<file path="config.mk">
export PLATFORM = asap7
export DESIGN_NAME = psum_drain
export DESIGN_NICKNAME = d
export VERILOG_FILES = /design/src/rtl/noc_pkg.sv /design/src/rtl/psum_requant.sv /design/src/rtl/psum_drain.sv
export SDC_FILE = /design/constraint.sdc
export NUM_CORES = 1
export LEC_CHECK = 0
export BUFFER_PORTS_ARGS = -buffer_cell BUFx2_ASAP7_75t_R
export CAP_MARGIN = 40
export CORE_ASPECT_RATIO = 0.8
export CORE_UTILIZATION = 45
export CORNER = WC
export CTS_CLUSTER_SIZE = 20
export DETAILED_ROUTE_END_ITERATION = 6
export PLACE_DENSITY = 0.88
export SYNTH_ARGS = -nofsm -noshare
export SYNTH_HDL_FRONTEND = slang
export SYNTH_SLANG_ARGS = --single-unit
</file>
<file path="constraint.sdc">
# times in ps, capacitances in fF
create_clock -name clk_i -period 499 [get_ports clk_i]
set_input_delay 49.9 -clock clk_i [delete_from_list [all_inputs] [get_ports clk_i]]
set_output_delay 49.9 -clock clk_i [all_outputs]
set_load 10 [all_outputs]
</file>
<file path="src/rtl/noc_pkg.sv">
// Shared types and helpers for the PE-array NoC drain path.
// Latency: n/a (types and constant functions only).
// Backpressure: n/a.
package noc_pkg;

    typedef enum logic [1:0] {
        IDLE_S,
        RUN_S,
        FLUSH_S
    } drain_state_t;

    // Valid-convolution output dimension for an image side and kernel side.
    function automatic int out_dim(input int img, input int k);
        return img - k + 1;
    endfunction

    // Counter width able to hold 0..n-1, never narrower than one bit.
    function automatic int cnt_width(input int n);
        return (n > 1) ? $clog2(n) : 1;
    endfunction

endpackage

</file>
<file path="src/rtl/psum_requant.sv">
// Rescales a signed psum: arithmetic shift, optional ReLU, saturation to the output width.
// Latency: purely combinational.
// Backpressure: none; the caller registers the result.
module psum_requant #(
    parameter int G_DATA_WIDTH = 16,
    parameter int G_OUT_WIDTH  = 8,
    parameter int G_SHIFT      = 6,
    parameter int G_RELU       = 1
) (
    input  logic [G_DATA_WIDTH-1:0] psum_dat,
    output logic [G_OUT_WIDTH-1:0]  res_dat
);

    localparam int SAT_MAX_I = 2 ** (G_OUT_WIDTH - 1) - 1;
    localparam int SAT_MIN_I = -(2 ** (G_OUT_WIDTH - 1));
    localparam logic signed [G_DATA_WIDTH-1:0] SAT_MAX = G_DATA_WIDTH'(SAT_MAX_I);
    localparam logic signed [G_DATA_WIDTH-1:0] SAT_MIN = G_DATA_WIDTH'(SAT_MIN_I);

    logic signed [G_DATA_WIDTH-1:0] shifted;
    logic signed [G_DATA_WIDTH-1:0] clamped;

    // Shift keeps the sign, ReLU zeroes negatives, then clamp into the output range.
    always_comb begin
        shifted = $signed(psum_dat) >>> G_SHIFT;
        clamped = shifted;
        if ((G_RELU != 0) && shifted[G_DATA_WIDTH-1]) begin
            clamped = '0;
        end
        if (clamped > SAT_MAX) begin
            clamped = SAT_MAX;
        end else if (clamped < SAT_MIN) begin
            clamped = SAT_MIN;
        end
        res_dat = clamped[G_OUT_WIDTH-1:0];
    end

endmodule

</file>
<file path="src/rtl/psum_drain.sv">
// Drains per-column psum FIFOs in raster row order into one requantised ofmap stream.
// Latency: a word popped in cycle t is presented with ofmap_vld_o in cycle t+1.
// Backpressure: pops only when the output register is empty or being accepted; holds while !ofmap_rdy_i.
module psum_drain
    import noc_pkg::*;
#(
    parameter int G_ARRAY_WIDTH  = 4,
    parameter int G_DATA_WIDTH   = 16,
    parameter int G_OUT_WIDTH    = 8,
    parameter int G_SHIFT        = 6,
    parameter int G_RELU         = 1,
    parameter int G_KERNEL_SIZE  = 5,
    parameter int G_IMAGE_HEIGHT = 28,
    parameter int G_IMAGE_WIDTH  = 28
) (
    input  logic                                       clk_i,
    input  logic                                       rst_ni,
    input  logic                                       start_i,
    input  logic [G_ARRAY_WIDTH-1:0][G_DATA_WIDTH-1:0] psum_i,
    input  logic [G_ARRAY_WIDTH-1:0]                   psum_empty_i,
    output logic [G_ARRAY_WIDTH-1:0]                   psum_rd_en_o,
    output logic [G_OUT_WIDTH-1:0]                     ofmap_o,
    output logic                                       ofmap_vld_o,
    input  logic                                       ofmap_rdy_i,
    output logic                                       ofmap_eol_o,
    output logic                                       ofmap_eof_o,
    output logic                                       busy_o,
    output logic                                       done_o
);

    localparam int OUT_H = out_dim(G_IMAGE_HEIGHT, G_KERNEL_SIZE);
    localparam int OUT_W = out_dim(G_IMAGE_WIDTH, G_KERNEL_SIZE);
    localparam int CW    = cnt_width(OUT_W);
    localparam int RW    = cnt_width(OUT_H);
    localparam int SW    = cnt_width(G_ARRAY_WIDTH);

    localparam logic [CW-1:0] COL_LAST = CW'(OUT_W - 1);
    localparam logic [RW-1:0] ROW_LAST = RW'(OUT_H - 1);
    localparam logic [SW-1:0] SEL_LAST = SW'(G_ARRAY_WIDTH - 1);

    drain_state_t state_q;
    drain_state_t state_d;

    logic [CW-1:0]          col_cnt;
    logic [RW-1:0]          row_cnt;
    logic [SW-1:0]          sel;
    logic                   pop;
    logic                   frame_start;
    logic                   accept;
    logic                   row_end;
    logic                   frame_end;
    logic [G_OUT_WIDTH-1:0] requant_dat;

    assign accept    = ofmap_vld_o && ofmap_rdy_i;
    assign row_end   = (col_cnt == COL_LAST);
    assign frame_end = row_end && (row_cnt == ROW_LAST);
    assign busy_o    = (state_q != IDLE_S);

    psum_requant #(
        .G_DATA_WIDTH (G_DATA_WIDTH),
        .G_OUT_WIDTH  (G_OUT_WIDTH),
        .G_SHIFT      (G_SHIFT),
        .G_RELU       (G_RELU)
    ) u_requant (
        .psum_dat (psum_i[sel]),
        .res_dat  (requant_dat)
    );

    // FSM state register.
    always_ff @(posedge clk_i) begin
        if (!rst_ni) begin
            state_q <= IDLE_S;
        end else begin
            state_q <= state_d;
        end
    end

    // Next state and pop strobe; the pop is gated by reset so nothing leaves a FIFO during reset.
    always_comb begin
        state_d      = state_q;
        pop          = 1'b0;
        frame_start  = 1'b0;
        psum_rd_en_o = '0;
        case (state_q)
            IDLE_S: begin
                if (start_i) begin
                    state_d     = RUN_S;
                    frame_start = 1'b1;
                end
            end
            RUN_S: begin
                pop               = rst_ni && !psum_empty_i[sel] && (!ofmap_vld_o || ofmap_rdy_i);
                psum_rd_en_o[sel] = pop;
                if (pop && frame_end) begin
                    state_d = FLUSH_S;
                end
            end
            FLUSH_S: begin
                if (accept) begin
                    state_d = IDLE_S;
                end
            end
            default: begin
                state_d = IDLE_S;
            end
        endcase
    end

    // Raster position counters; sel follows row_cnt modulo the array width without a divider.
    always_ff @(posedge clk_i) begin
        if (!rst_ni || frame_start) begin
            col_cnt <= '0;
            row_cnt <= '0;
            sel     <= '0;
        end else if (pop) begin
            if (row_end) begin
                col_cnt <= '0;
                row_cnt <= frame_end ? '0 : row_cnt + 1'b1;
                sel     <= (sel == SEL_LAST) ? '0 : sel + 1'b1;
            end else begin
                col_cnt <= col_cnt + 1'b1;
            end
        end
    end

    // Output register: a pop loads a new word (also when the old one leaves this cycle);
    // an accept without a pop empties it. Markers are dropped with the valid.
    always_ff @(posedge clk_i) begin
        if (!rst_ni) begin
            ofmap_o     <= '0;
            ofmap_vld_o <= 1'b0;
            ofmap_eol_o <= 1'b0;
            ofmap_eof_o <= 1'b0;
        end else if (pop) begin
            ofmap_o     <= requant_dat;
            ofmap_vld_o <= 1'b1;
            ofmap_eol_o <= row_end;
            ofmap_eof_o <= frame_end;
        end else if (accept) begin
            ofmap_vld_o <= 1'b0;
            ofmap_eol_o <= 1'b0;
            ofmap_eof_o <= 1'b0;
        end
    end

    // Done pulses the cycle after the eof word is handed off.
    always_ff @(posedge clk_i) begin
        if (!rst_ni) begin
            done_o <= 1'b0;
        end else begin
            done_o <= (state_q == FLUSH_S) && accept;
        end
    end

endmodule

</file>
---- Yosys cells after proc, flatten, opt, wreduce, memory -nomap -nowiden ----
Index checks and enable logic that the tools add are counted.
cells by class
  eq/ne operators ......................... 8
  bitwise operators ....................... 1
  multipliers ............................. 0
  reduce and logical (&&, ||, !) cells .... 17
  mux-type cells .......................... 24
  shifts and indexed selects .............. 0
  $add $sub $neg .......................... 3
  div/mod/pow operators ................... 0
  magnitude comparators ................... 4
operators with widths
  cell                   number
  $bmux W16 S2           1
  $mux W16               1
  $mux W8                2
  $add A5 B1 Y5 const B  2
  $eq A5 B5 Y1 const B   2
  $lt A10 B8 Y1 const B  1
  $mux W5                2
  $gt A9 B7 Y1 const B   1
  $mux W1                9
  $mux W9                1
  $mux W2                4
  $logic_and A1 B1 Y1    7
  $ne A2 B2 Y1 const B   3
  $pmux W2 S3            1
  $and A4 B4 Y4          1
  $eq A2 B2 Y1 const B   2
  $mux W4                1
  $reduce_bool A2 Y1     2
  $logic_not A1 Y1       3
  $lt A2 B3 Y1 const B   1
  $reduce_and A3 Y1      1
  $add A2 B1 Y2 const B  1
  $bmux W1 S2            1
  $demux W1 S2           1
  5 further kinds        6
word-level totals
  bits in writable memories ............... 0
  bits in latches ......................... 0
  register bits ........................... 26
  output and inout port bits .............. 17
  memory bits (read-only) ................. 0
  memories ................................ 0

---- Depth between registers and ports, before layout ----
Gate-level depths: netlist of the first run.
  depth after elaboration ................. 8
  gate-level depth with buffers ........... 8
  depth with buffers taken out ............ 5

---- Hierarchy ----
Synthesis of the first run repeated with hierarchy kept, for this count alone.
unflattened totals
  cell total of the unflattened synthesis .. 270
  area total of the unflattened synthesis .. 29.889 um^2
by module, submodules not included
  module        cells an instance  sequential area each (um^2)  instances  area each (um^2)
  psum_drain    259                7.582                        1          28.839
  psum_requant  11                 0.000                        1          1.050

---- Least setup slack after synthesis of the first run ----
OpenSTA, ideal clock, no wires.
  kind .................................... flip-flop to output port
  from .................................... reg sel[1]
  to ...................................... out psum_rd_en_o[0]
  required time ........................... 449.1 ps
  path slack .............................. 43.8 ps
  cell stages (with the launch flop) ...... 6
  data arrival time ....................... 405.3 ps
  cell sequence ........................... DFFHQNx1 > INVx1 > AO211x2 > AOI211x1 > BUFx6f > AND3x1
between the ends
  word-level cells in the longest chain between the ends .. 7
ends and longest elaborated chain
  item                                                  RTL line           source
  start: declaration                                    psum_drain.sv:46   logic [SW-1:0] sel;
  start signal: assignment                              psum_drain.sv:119  sel <= (sel == SEL_LAST) ? '0 : sel + 1'b1;
  branches (longest 5 deep; another with $lt A2 B3 Y1)  -
  $and A4 B4 Y4 (no source line) (*)                    -
  $mux W4 (*)                                           psum_drain.sv:84   case (state_q)
  end: declaration                                      psum_drain.sv:21   output logic [G_ARRAY_WIDTH-1:0] psum_rd_en_o,
Every way passes the cells marked *. The select of a mux whose other input is x is not followed.

---- Worst setup path after layout of the first run ----
  from .................................... reg sel[0]
  to ...................................... out psum_rd_en_o[2]
The elaborated chain is that of the path after synthesis.

==> impl_metrics.tcl, run 1 <==
set metrics [dict create \
    slowest_stage "DFFHQNx2" \
    grt.total_usage_pct 6.912 \
    highest_layer "M5" \
    clock-sinks 25 \
    dp_cells 321 \
    period_share_pct 99.46 \
    crit_type "reg2out" \
    worstPathRequired_ps 449 \
    dieArea_sq_um 89.60 \
    synth_ff_type "DFFHQNx1" \
    fp.dieW_um 10.34 \
    worst_pin_slew_ps 152.3 \
    synth_area_leaders "DFFHQNx1 (29%), OA211x2 (10%), NAND2x1 (7.0%)" \
    synth_area_sq_um 25.02 \
    yosys.area.top_type_share_pct 29.14 \
    cts_max_path_buffers 2 \
    ys_seq_area_share_pct 29.14 \
    timing.final.max_slew_violations 0 \
    rsz0062_at_grt "yes" \
    post-dp-hpwl_um 420.5 \
    final_cells 333 \
    grt_pass1_wl_um 821 \
    cts_tree "done" \
    ys_async_sr_fraction_pct 0 \
    place_congestion 0.5248 \
    yosys_warnings 1 \
    coreArea_sq_um 53.54 \
    dr_wl_m3_um 218 \
    path_clk_slew_ps 62 \
    cts_root_buf "BUFx2" \
    period_needed_ps 496.3 \
    p_leak_nw 411.4 \
    drcViolationCount 0 \
    post_drt_via_cell_ratio 6.270 \
    dr_wl_m4_um 74 \
    drt-wirelength-per-cell_um 1.553 \
    worst_ep_arrival_time_ps 446 \
    hold_viol_final 0 \
    setup.worst_path.start_class "flip-flop" \
    critical-path-max-stage-delay_ps 128 \
    post-route-worst-setup-slack_ps 2.693 \
    p_per_area_nw_per_um2 2752 \
    ir_drop_mv 0.9435 \
    clk_latency_ps 72 \
    final_cell_mix "BUFx2 (75), INVx1 (39), DFFHQNx1 (24)" \
    fmax_mhz 2015 \
    final_common_cell "BUFx2" \
    start_util_pct 46.73 \
    nNetsFinal 358 \
    clock_skew_ps 6.426 \
    cp_common_cell "BUFx6f" \
    power_mw 0.08648 \
    areaGrowthSynthToFinish_pct 25.58 \
    cp_max_fo 7 \
    syn_avg_cell_area_sq_um 0.1127 \
    place_ws_ps 64.93 \
    port_buffers 63 \
    ant_nets 0 \
    worstSetupEndpointType "primary output" \
    holdWs_ps 7.547 \
    die_h_um 8.669 \
    grt_pass1_vias 1904 \
    synthesis.nets 294 \
    drive_above_1_share_pct 48.07 \
    drt_iter0_drc 29 \
    outcome "finished, final reports clean" \
    wl_m2_um 196 \
    synth_top_cell_by_area "DFFHQNx1" \
    synth-seq-cells 25 \
    routed_wl_um 517 \
    io_pins 89 \
    first_pass_iters 3 \
    numCtsBuffers 3 \
    synth_cell_types 29 \
    grt_start_max_net_pins 38 \
    setup-tns-final_ps 0 \
    path_cells "AND2x4 -> AO211x2 -> AOI211x1 -> BUFx6f -> AND3x1 -> BUFx6f" \
    drv_cap 0 \
    antenna_cells 0 \
    min_path_type "in2reg" \
    via_count 2088 \
    setup_violations 0 \
    num_rows 24 \
    maxSlewHeadroom_pct 52.42 \
    htreeDepth 1 \
    syn-instance-count 222 \
    overflow 0 \
]
report_power, final:
part	total (mW)	internal (mW)	switching, mW
Combinational	0.0191	0.00939	0.00942
Clock	0.0196	0.00638	0.0132
Sequential	0.0477	0.0472	0.000501
Total	0.0865	0.0629	0.0231
layout make-up:
type,count,area [sq um]
Clock buffer,4,0.2916
Fill cell,287,22.12
Inverter,40,1.793
Multi-Input combinational cell,137,14.51
Sequential cell,25,7.305
Tap cell,48,1.400
Tie cell,1,0.04374
Timing Repair Buffer,78,6.080
registers in the layout, summed over array words and instances, names as in the netlist:
signal,flops
col_cnt,5
ofmap_eof_o,1
ofmap_eol_o,1
state_q,2
ofmap_vld_o,1
row_cnt,5
sel,2
ofmap_o,7
done_o,1
per-layer routing:
layer	vias to the layer above	global-route usage, %
M6	0	0
M2	1032	14.91
M5	0	2.550
M1	881	-
M3	144	11.97
M4	31	4.610
M7	-	0
logic make-up (layout without fill, tap and decap cells):
kind of cell    after synthesis  in the layout  synth area share (%)
simple gates                 73             73                 26.75
compound gates               62             62                 29.49
buf+inv                      59            122                 13.17
flops                        25             25                 29.14
xor+xnor                      2              2                 1.282
other cells                   1              1                0.1748
cells in the mapped netlist (2+ instances only):
| library cell | n |
|---|---|
| AND2x2 | 9 |
| AND3x1 | 10 |
| AND4x1 | 6 |
| AND5x1 | 2 |
| AO211x2 | 2 |
| AO21x1 | 4 |
| AO32x1 | 7 |
| AOI211x1 | 4 |
| AOI21x1 | 5 |
| BUFx2 | 15 |
| BUFx3 | 2 |
| DFFHQNx1 | 25 |
| INVx1 | 39 |
| NAND2x1 | 20 |
| NOR2x1 | 13 |
| OA211x2 | 22 |
| OA21x2 | 16 |
| OR2x2 | 2 |
| OR3x1 | 5 |
| OR4x1 | 4 |
| XNOR2x2 | 2 |
what timing repair did:
action,in CTS,in global routing
setup endpoints to repair,4,4
gates resized for setup,10,8
pin swaps,0,4
setup buffers,2,6
hold buffers,0,0
critical path: cells and delay by family (launching register included):
family	cells	cell delay [ps]
flops	1	128
buf+inv	2	78
simple gates	2	85
compound gates	2	79
per-stage QoR:
| stage | instance area, sq um | util (%) |
|---|---|---|
| global route | 31.42 | 58.69 |
| CTS | 30.69 | 57.33 |
| global placement | 30.03 | 56.10 |
| floorplan | 25.02 | - |
| detailed placement | 30.03 | 56.10 |
| finish | 31.42 | 58.69 |
path summary, 6_finish.rpt:
path,start,end,slack [ps],cells after the start
hold reg to reg,col_cnt[2]$_SDFFE_PP0P_,col_cnt[2]$_SDFFE_PP0P_,89,1
setup / recovery,sel[0]$_SDFFE_PP0P_,psum_rd_en_o[2],3,6
setup reg to reg,sel[0]$_SDFFE_PP0P_,ofmap_o[5]$_SDFFE_PN0P_,44,7
hold / removal,rst_ni,state_q[0]$_SDFFE_PN0P_,8,3
Note: power is estimated with default switching activity, not from simulation.
==> inputs of run 2 (changes only) <==
CORE_ASPECT_RATIO = not set   (was 0.8)
==> run 2 against run 1 <==
  * Critical path depth stayed put
  * Sequential share of layout area is 0.11 points lower
  * Combinational power is essentially flat
  * Register-to-register slack about the same
  * Highest routed layer unchanged
==> impl_metrics.tcl, run 2 (synthesized netlist as in run 1, its figures left out) <==
set metrics [dict create \
    place_ws_ps 32.66 \
    numCtsBuffers 3 \
    via_count 2064 \
    min_to "state_q[0]$_SDFFE_PN0P_" \
    post-dp-hpwl_um 404.9 \
    period_share_pct 97.98 \
    top_regs "ofmap_o x7, col_cnt x5, row_cnt x5" \
    nNetsFinal 356 \
    worstHoldPathCells 3 \
    rsz0062_at_grt "yes" \
    drive_above_1_share_pct 48.06 \
    start_util_pct 46.39 \
    overflow 0 \
    worstPathRequired_ps 449 \
    drt-wirelength-per-cell_um 1.534 \
    dieArea_sq_um 89.42 \
    drv_cap 0 \
    crit_type "reg2out" \
    place_area_sq_um 30.03 \
    ir_drop_mv 0.8839 \
    num_rows 27 \
    cp_max_fo 7 \
    final_cell_mix "BUFx2 (73), INVx1 (39), DFFHQNx1 (24)" \
    reg2reg_slack_ps 43 \
    io_pins 89 \
    grt_pass1_wl_um 831 \
    final_common_cell "BUFx2" \
    grt_start_max_net_pins 38 \
    first_pass_iters 3 \
    post_drt_via_cell_ratio 6.125 \
    post-route-worst-setup-slack_ps 10.09 \
    min_path_type "in2reg" \
    r2r-end "row_cnt[1]$_SDFFE_PP0P_" \
    cts_max_path_buffers 2 \
    areaGrowthSynthToFinish_pct 26.17 \
    finalInstanceArea_sq_um 31.57 \
    grt.total_usage_pct 7.208 \
    setup.worst_path.start_class "flip-flop" \
    htreeDepth 1 \
    cts_root_buf "BUFx2" \
    drcViolationCount 0 \
    multi_input_area_sq_um 14.62 \
    min_from "start_i" \
    p_per_area_nw_per_um2 2741 \
    fill_cells 297 \
    routed_wl_um 517 \
    ant_nets 0 \
    worst_ep_arrival_time_ps 439 \
    ctsHoldBuffers 0 \
    p_leak_nw 415.2 \
    largest_reg_flops 7 \
    clock-sinks 25 \
    coreArea_sq_um 53.93 \
    worst_pin_slew_ps 148.4 \
    grt_pass1_vias 1930 \
    wl_m2_um 187 \
    drt_iter0_drc 41 \
    path_clk_slew_ps 64 \
    maxSlewHeadroom_pct 53.62 \
    cts_tree "done" \
    setup_violations 0 \
    antenna_cells 0 \
    register_area_sq_um 7.305 \
    period_needed_ps 488.9 \
    reg2reg_from "sel[0]$_SDFFE_PP0P_" \
    fp.dieW_um 9.456 \
    hold_viol_final 0 \
    top_register "ofmap_o" \
    outcome "finished, final reports clean" \
    fmax_mhz 2045 \
    die_h_um 9.456 \
    worstSetupEndpointType "primary output" \
    reg2reg_depth 7 \
    clock_skew_ps 7.287 \
    timing.final.max_slew_violations 0 \
    clk_latency_ps 74 \
    place_congestion 0.5283 \
    port_buffers 63 \
    dr_wl_m3_um 232 \
    dr_wl_m4_um 53 \
]
==> run 2: changes by cell type in the layout (fill, tap and decap cells not counted) <==
cell,before,now
BUFx2,75,73
AND3x1,10,9
AND3x4,0,1
==> run 2: layout make-up <==
cell class | count | area share, %
Clock buffer | 4 | 0.9238
Inverter | 40 | 5.681
Multi-Input combinational cell | 137 | 46.33
Sequential cell | 25 | 23.14
Tap cell | 54 | 4.988
Tie cell | 1 | 0.1386
Timing Repair Buffer | 76 | 18.80
==> run 2: worst max-delay path by stage <==
stage | to | slack [ps] | depth (start not counted) | startpoint
floorplan | psum_rd_en_o[0] | 44 | 5 | sel[1]$_SDFFE_PP0P_
global placement | ofmap_o[5]$_SDFFE_PN0P_ | 35 | 6 | sel[1]$_SDFFE_PP0P_
detailed placement | ofmap_o[3]$_SDFFE_PN0P_ | 33 | 6 | sel[1]$_SDFFE_PP0P_
CTS | psum_rd_en_o[2] | 2 | 6 | sel[0]$_SDFFE_PP0P_
global route | psum_rd_en_o[3] | -2 | 6 | sel[0]$_SDFFE_PP0P_
finish | psum_rd_en_o[3] | 10 | 6 | sel[0]$_SDFFE_PP0P_
==> run 2: layer usage <==
layer,vias up,share of wire [%],track usage (%)
M7,-,0,0
M6,0,0,0
M5,0,8.5,4.930
M4,40,10,2.405
M3,109,45,12.73
M2,1038,36,15.54
M1,877,-,-
==> run 2: worst max-delay path: stages (launching register included) <==
cell and delay, ps:
DFFHQNx2 127, AND2x4 44, AO211x2 43, AOI211x1 30, BUFx6f 37, AND3x1 43
BUFx6f 38
==> run 2: report_power, final <==
part	leakage, nW	switching, mW	internal, mW
clock	3.77	0.0135	0.00638
sequential	64.0	0.000499	0.0472
combinational	347	0.00938	0.00914
total	415	0.0234	0.0627
==> run 2: what timing repair did <==
item                                    CTS  global route
endpoints found under the hold margin     0             0
setup buffers                             3             5
endpoints found under the setup margin    4             4
gates resized for setup                   2            16
pin swaps                                 1             6
==> run 2: per-stage QoR <==
step | power, mW | hold slack [ps] | utilization [%] | setup TNS [ps] | cells
after floorplan | 0.06174 | 63.39 | - | 0 | 222
after global placement | 0.06770 | 89.30 | 55.69 | 0 | 325
final | 0.08651 | 8.006 | 58.53 | 0 | 337
after CTS | 0.08602 | 7.642 | 56.85 | 0 | 332
after detailed placement | 0.06790 | 90.43 | 55.69 | 0 | 325
after global routing | 0.08863 | 5.155 | 58.53 | -4.027 | 337
==> inputs of run 3 (changes only) <==
ABC_AREA = 1   (was not set)
PLACE_DENSITY = 0.86   (was 0.88)
==> run 3 against run 2 <==
  * Sequential power is essentially flat
  * Final area is 16% higher
  * Combinational power is 16% higher
  * Synthesized cell count grew 11%
  * Die area grew 14%
  * Register-to-register slack got worse by 15 ps
  * Via count up 8.4%
  * Sequential share of layout area down 3.2 points
  * First-iteration DRC count shrank 32%
  * Count of clock-buffer cells in the layout unchanged
  * Critical endpoint is now psum_rd_en_o[0]
==> impl_metrics.tcl, run 3 <==
set metrics [dict create \
    fmax_mhz 2040 \
    maxSlewHeadroom_pct 28.11 \
    first_pass_iters 2 \
    port_buffers 63 \
    min_path_type "in2reg" \
    worstSetupEndpointType "primary output" \
    cts_max_path_buffers 2 \
    min_to "state_q[0]$_SDFFE_PN0P_" \
    outcome "finished, final reports clean" \
    drv_cap 0 \
    p_comb_share_pct 24.3 \
    grt_pass1_vias 2274 \
    r2r-end "ofmap_o[1]$_SDFFE_PN0P_" \
    drt-wirelength-per-cell_um 1.533 \
    clock-sinks 25 \
    cp_max_fo 4 \
    setup.worst_path.start_class "flip-flop" \
    reg2reg_slack_ps 28 \
    yosys_warnings 1 \
    drive_above_1_share_pct 35.74 \
    synth_cell_types 28 \
    drt_iter0_drc 28 \
    final_common_cell "BUFx2" \
    yosys.area.top_type_share_pct 24.75 \
    synth_top_cell_by_area "DFFHQNx1" \
    worstPathRequired_ps 449 \
    ys_async_sr_fraction_pct 0 \
    post_drt_via_cell_ratio 5.936 \
    finalInstanceArea_sq_um 36.73 \
    synth_commonest_cells "NAND2x1 (45), AOI21x1 (42), INVx1 (37)" \
    synthesis.nets 319 \
    drcViolationCount 0 \
    min_from "start_i" \
    path_clk_slew_ps 66 \
    setup_violations 0 \
    finalCoreUtilization_pct 58.30 \
    grt_pass1_wl_um 955 \
    clock_skew_ps 6.790 \
    num_rows 29 \
    numCtsBuffers 3 \
    grt_start_max_net_pins 19 \
    p_clk_share_pct 22.8 \
    reg2reg_depth 9 \
    hold_viol_final 0 \
    p_leak_nw 448.6 \
    p_per_area_nw_per_um2 2458 \
    final_cells 377 \
    p_seq_share_pct 53.0 \
    areaGrowthSynthToFinish_pct 24.70 \
    period_share_pct 98.22 \
    p_sw_share_pct 30.50 \
    via_count 2238 \
    reg2reg_from "sel[0]$_SDFFE_PP0P_" \
    nNetsFinal 392 \
    syn-instance-count 247 \
    place_congestion 0.5426 \
    dp_cells 366 \
    syn_avg_cell_area_sq_um 0.1192 \
    antenna_cells 0 \
    top_regs "ofmap_o x7, col_cnt x5, row_cnt x5" \
    cts_root_buf "BUFx2" \
    internal_power_mw 0.06230 \
    dieArea_sq_um 101.8 \
    fill_cells 355 \
    io_pins 89 \
    synth_area_sq_um 29.45 \
    fp.dieW_um 10.09 \
    power_switching_mw 0.02754 \
    cts_tree "done" \
    worst_ep_arrival_time_ps 440 \
    ir_drop_mv 1.092 \
    register_area_sq_um 7.319 \
    crit_type "reg2out" \
    grt.total_usage_pct 7.253 \
    top_register "ofmap_o" \
    worstHoldPathCells 3 \
    final_cell_mix "BUFx2 (74), NAND2x1 (44), AOI21x1 (42)" \
    power_mw 0.09029 \
    clk_latency_ps 75 \
    largest_reg_flops 7 \
    multi_input_area_sq_um 19.11 \
    overflow 0 \
    die_h_um 10.09 \
    synth_ff_type "DFFHQNx1" \
    worst_pin_slew_ps 230.1 \
    timing.final.max_slew_violations 0 \
    synth_most_common_cell "NAND2x1" \
    start_util_pct 46.75 \
    period_needed_ps 490.1 \
    post-dp-hpwl_um 460.2 \
    synth_area_leaders "DFFHQNx1 (25%), AOI21x1 (17%), NAND2x1 (13%)" \
    coreArea_sq_um 63.00 \
    ant_nets 0 \
    routed_wl_um 578 \
    place_area_sq_um 35.14 \
    htreeDepth 1 \
    ys_seq_area_share_pct 24.75 \
    rsz0062_at_grt "yes" \
    synth-seq-cells 25 \
]
## run 3: through the flow
stage | hold slack (ps) | setup TNS [ps] | setup slack [ps]
after floorplan | 55.76 | 0 | 43.27
after global placement | 95.00 | 0 | 8.217
after detailed placement | 96.18 | 0 | 6.541
after CTS | 3.858 | 0 | 2.511
after global routing | 5.838 | -8.830 | -2.952
final | 6.960 | 0 | 8.875
## run 3: power groups by stage
stage          clock network, mW  registers [mW]  logic [mW]
2_1_floorplan                  0          0.0498      0.0141
3_3_place_gp                   0          0.0498      0.0209
3_5_place_dp                   0          0.0498      0.0211
4_1_cts                   0.0204          0.0478      0.0213
5_1_grt                   0.0218          0.0479      0.0229
6_report                  0.0205          0.0478      0.0219
## run 3: cell type report
cell class	count	share of cell area, %
timing repair buffer	79	17.23
sequential	25	19.93
tie	1	0.1191
clock buffer	4	0.7940
multi-input combinational	169	52.04
tap	58	4.605
inverter	41	5.280
## run 3: how the worst max path moves through the flow
stage | start | endpoint | slack (ps) | depth (start not counted)
final | sel[0]$_SDFFE_PP0P_ | psum_rd_en_o[0] | 9 | 6
after global routing | sel[0]$_SDFFE_PP0P_ | psum_rd_en_o[1] | -3 | 8
after CTS | sel[0]$_SDFFE_PP0P_ | psum_rd_en_o[2] | 3 | 8
after detailed placement | sel[0]$_SDFFE_PP0P_ | ofmap_o[3]$_SDFFE_PN0P_ | 7 | 7
after global placement | sel[0]$_SDFFE_PP0P_ | ofmap_o[1]$_SDFFE_PN0P_ | 8 | 7
after floorplan | sel[1]$_SDFFE_PP0P_ | psum_rd_en_o[0] | 43 | 6
## run 3: layer usage
metal,wire length (um),share of wire (%),global-route usage [%],vias to the layer above
M7,0,0,0,-
M3,277,48,14.32,112
M5,46,8.0,4.184,0
M1,-,-,-,926
M6,0,0,0,0
M4,46,8.0,2.352,52
M2,207,36,14.69,1148
## run 3: cell families (layout without fill, tap and decap cells)
kind of cell | count (synthesis) | in the layout | share of synthesized area [%]
other | 1 | 1 | 0.1485
AND/OR/NAND/NOR | 91 | 91 | 32.87
XOR/XNOR | 4 | 4 | 2.178
AO/OA/AOI/OAI | 74 | 74 | 28.76
buffers and inverters | 52 | 124 | 11.29
flip-flops | 25 | 25 | 24.75
## run 3: critical path, cell delays in order (launching register included)
cell      delay [ps]
DFFHQNx2         113
BUFx4f            44
NAND3x1           27
NAND3x1           33
NOR3x1            50
AND3x1            52
BUFx4f            43
## run 3: timing repair
action	CTS	global route
resized for setup	6	11
endpoints found under the hold margin	0	1
hold buffers	0	1
setup buffers	3	3
pin swaps	1	3
endpoints found under the setup margin	11	11
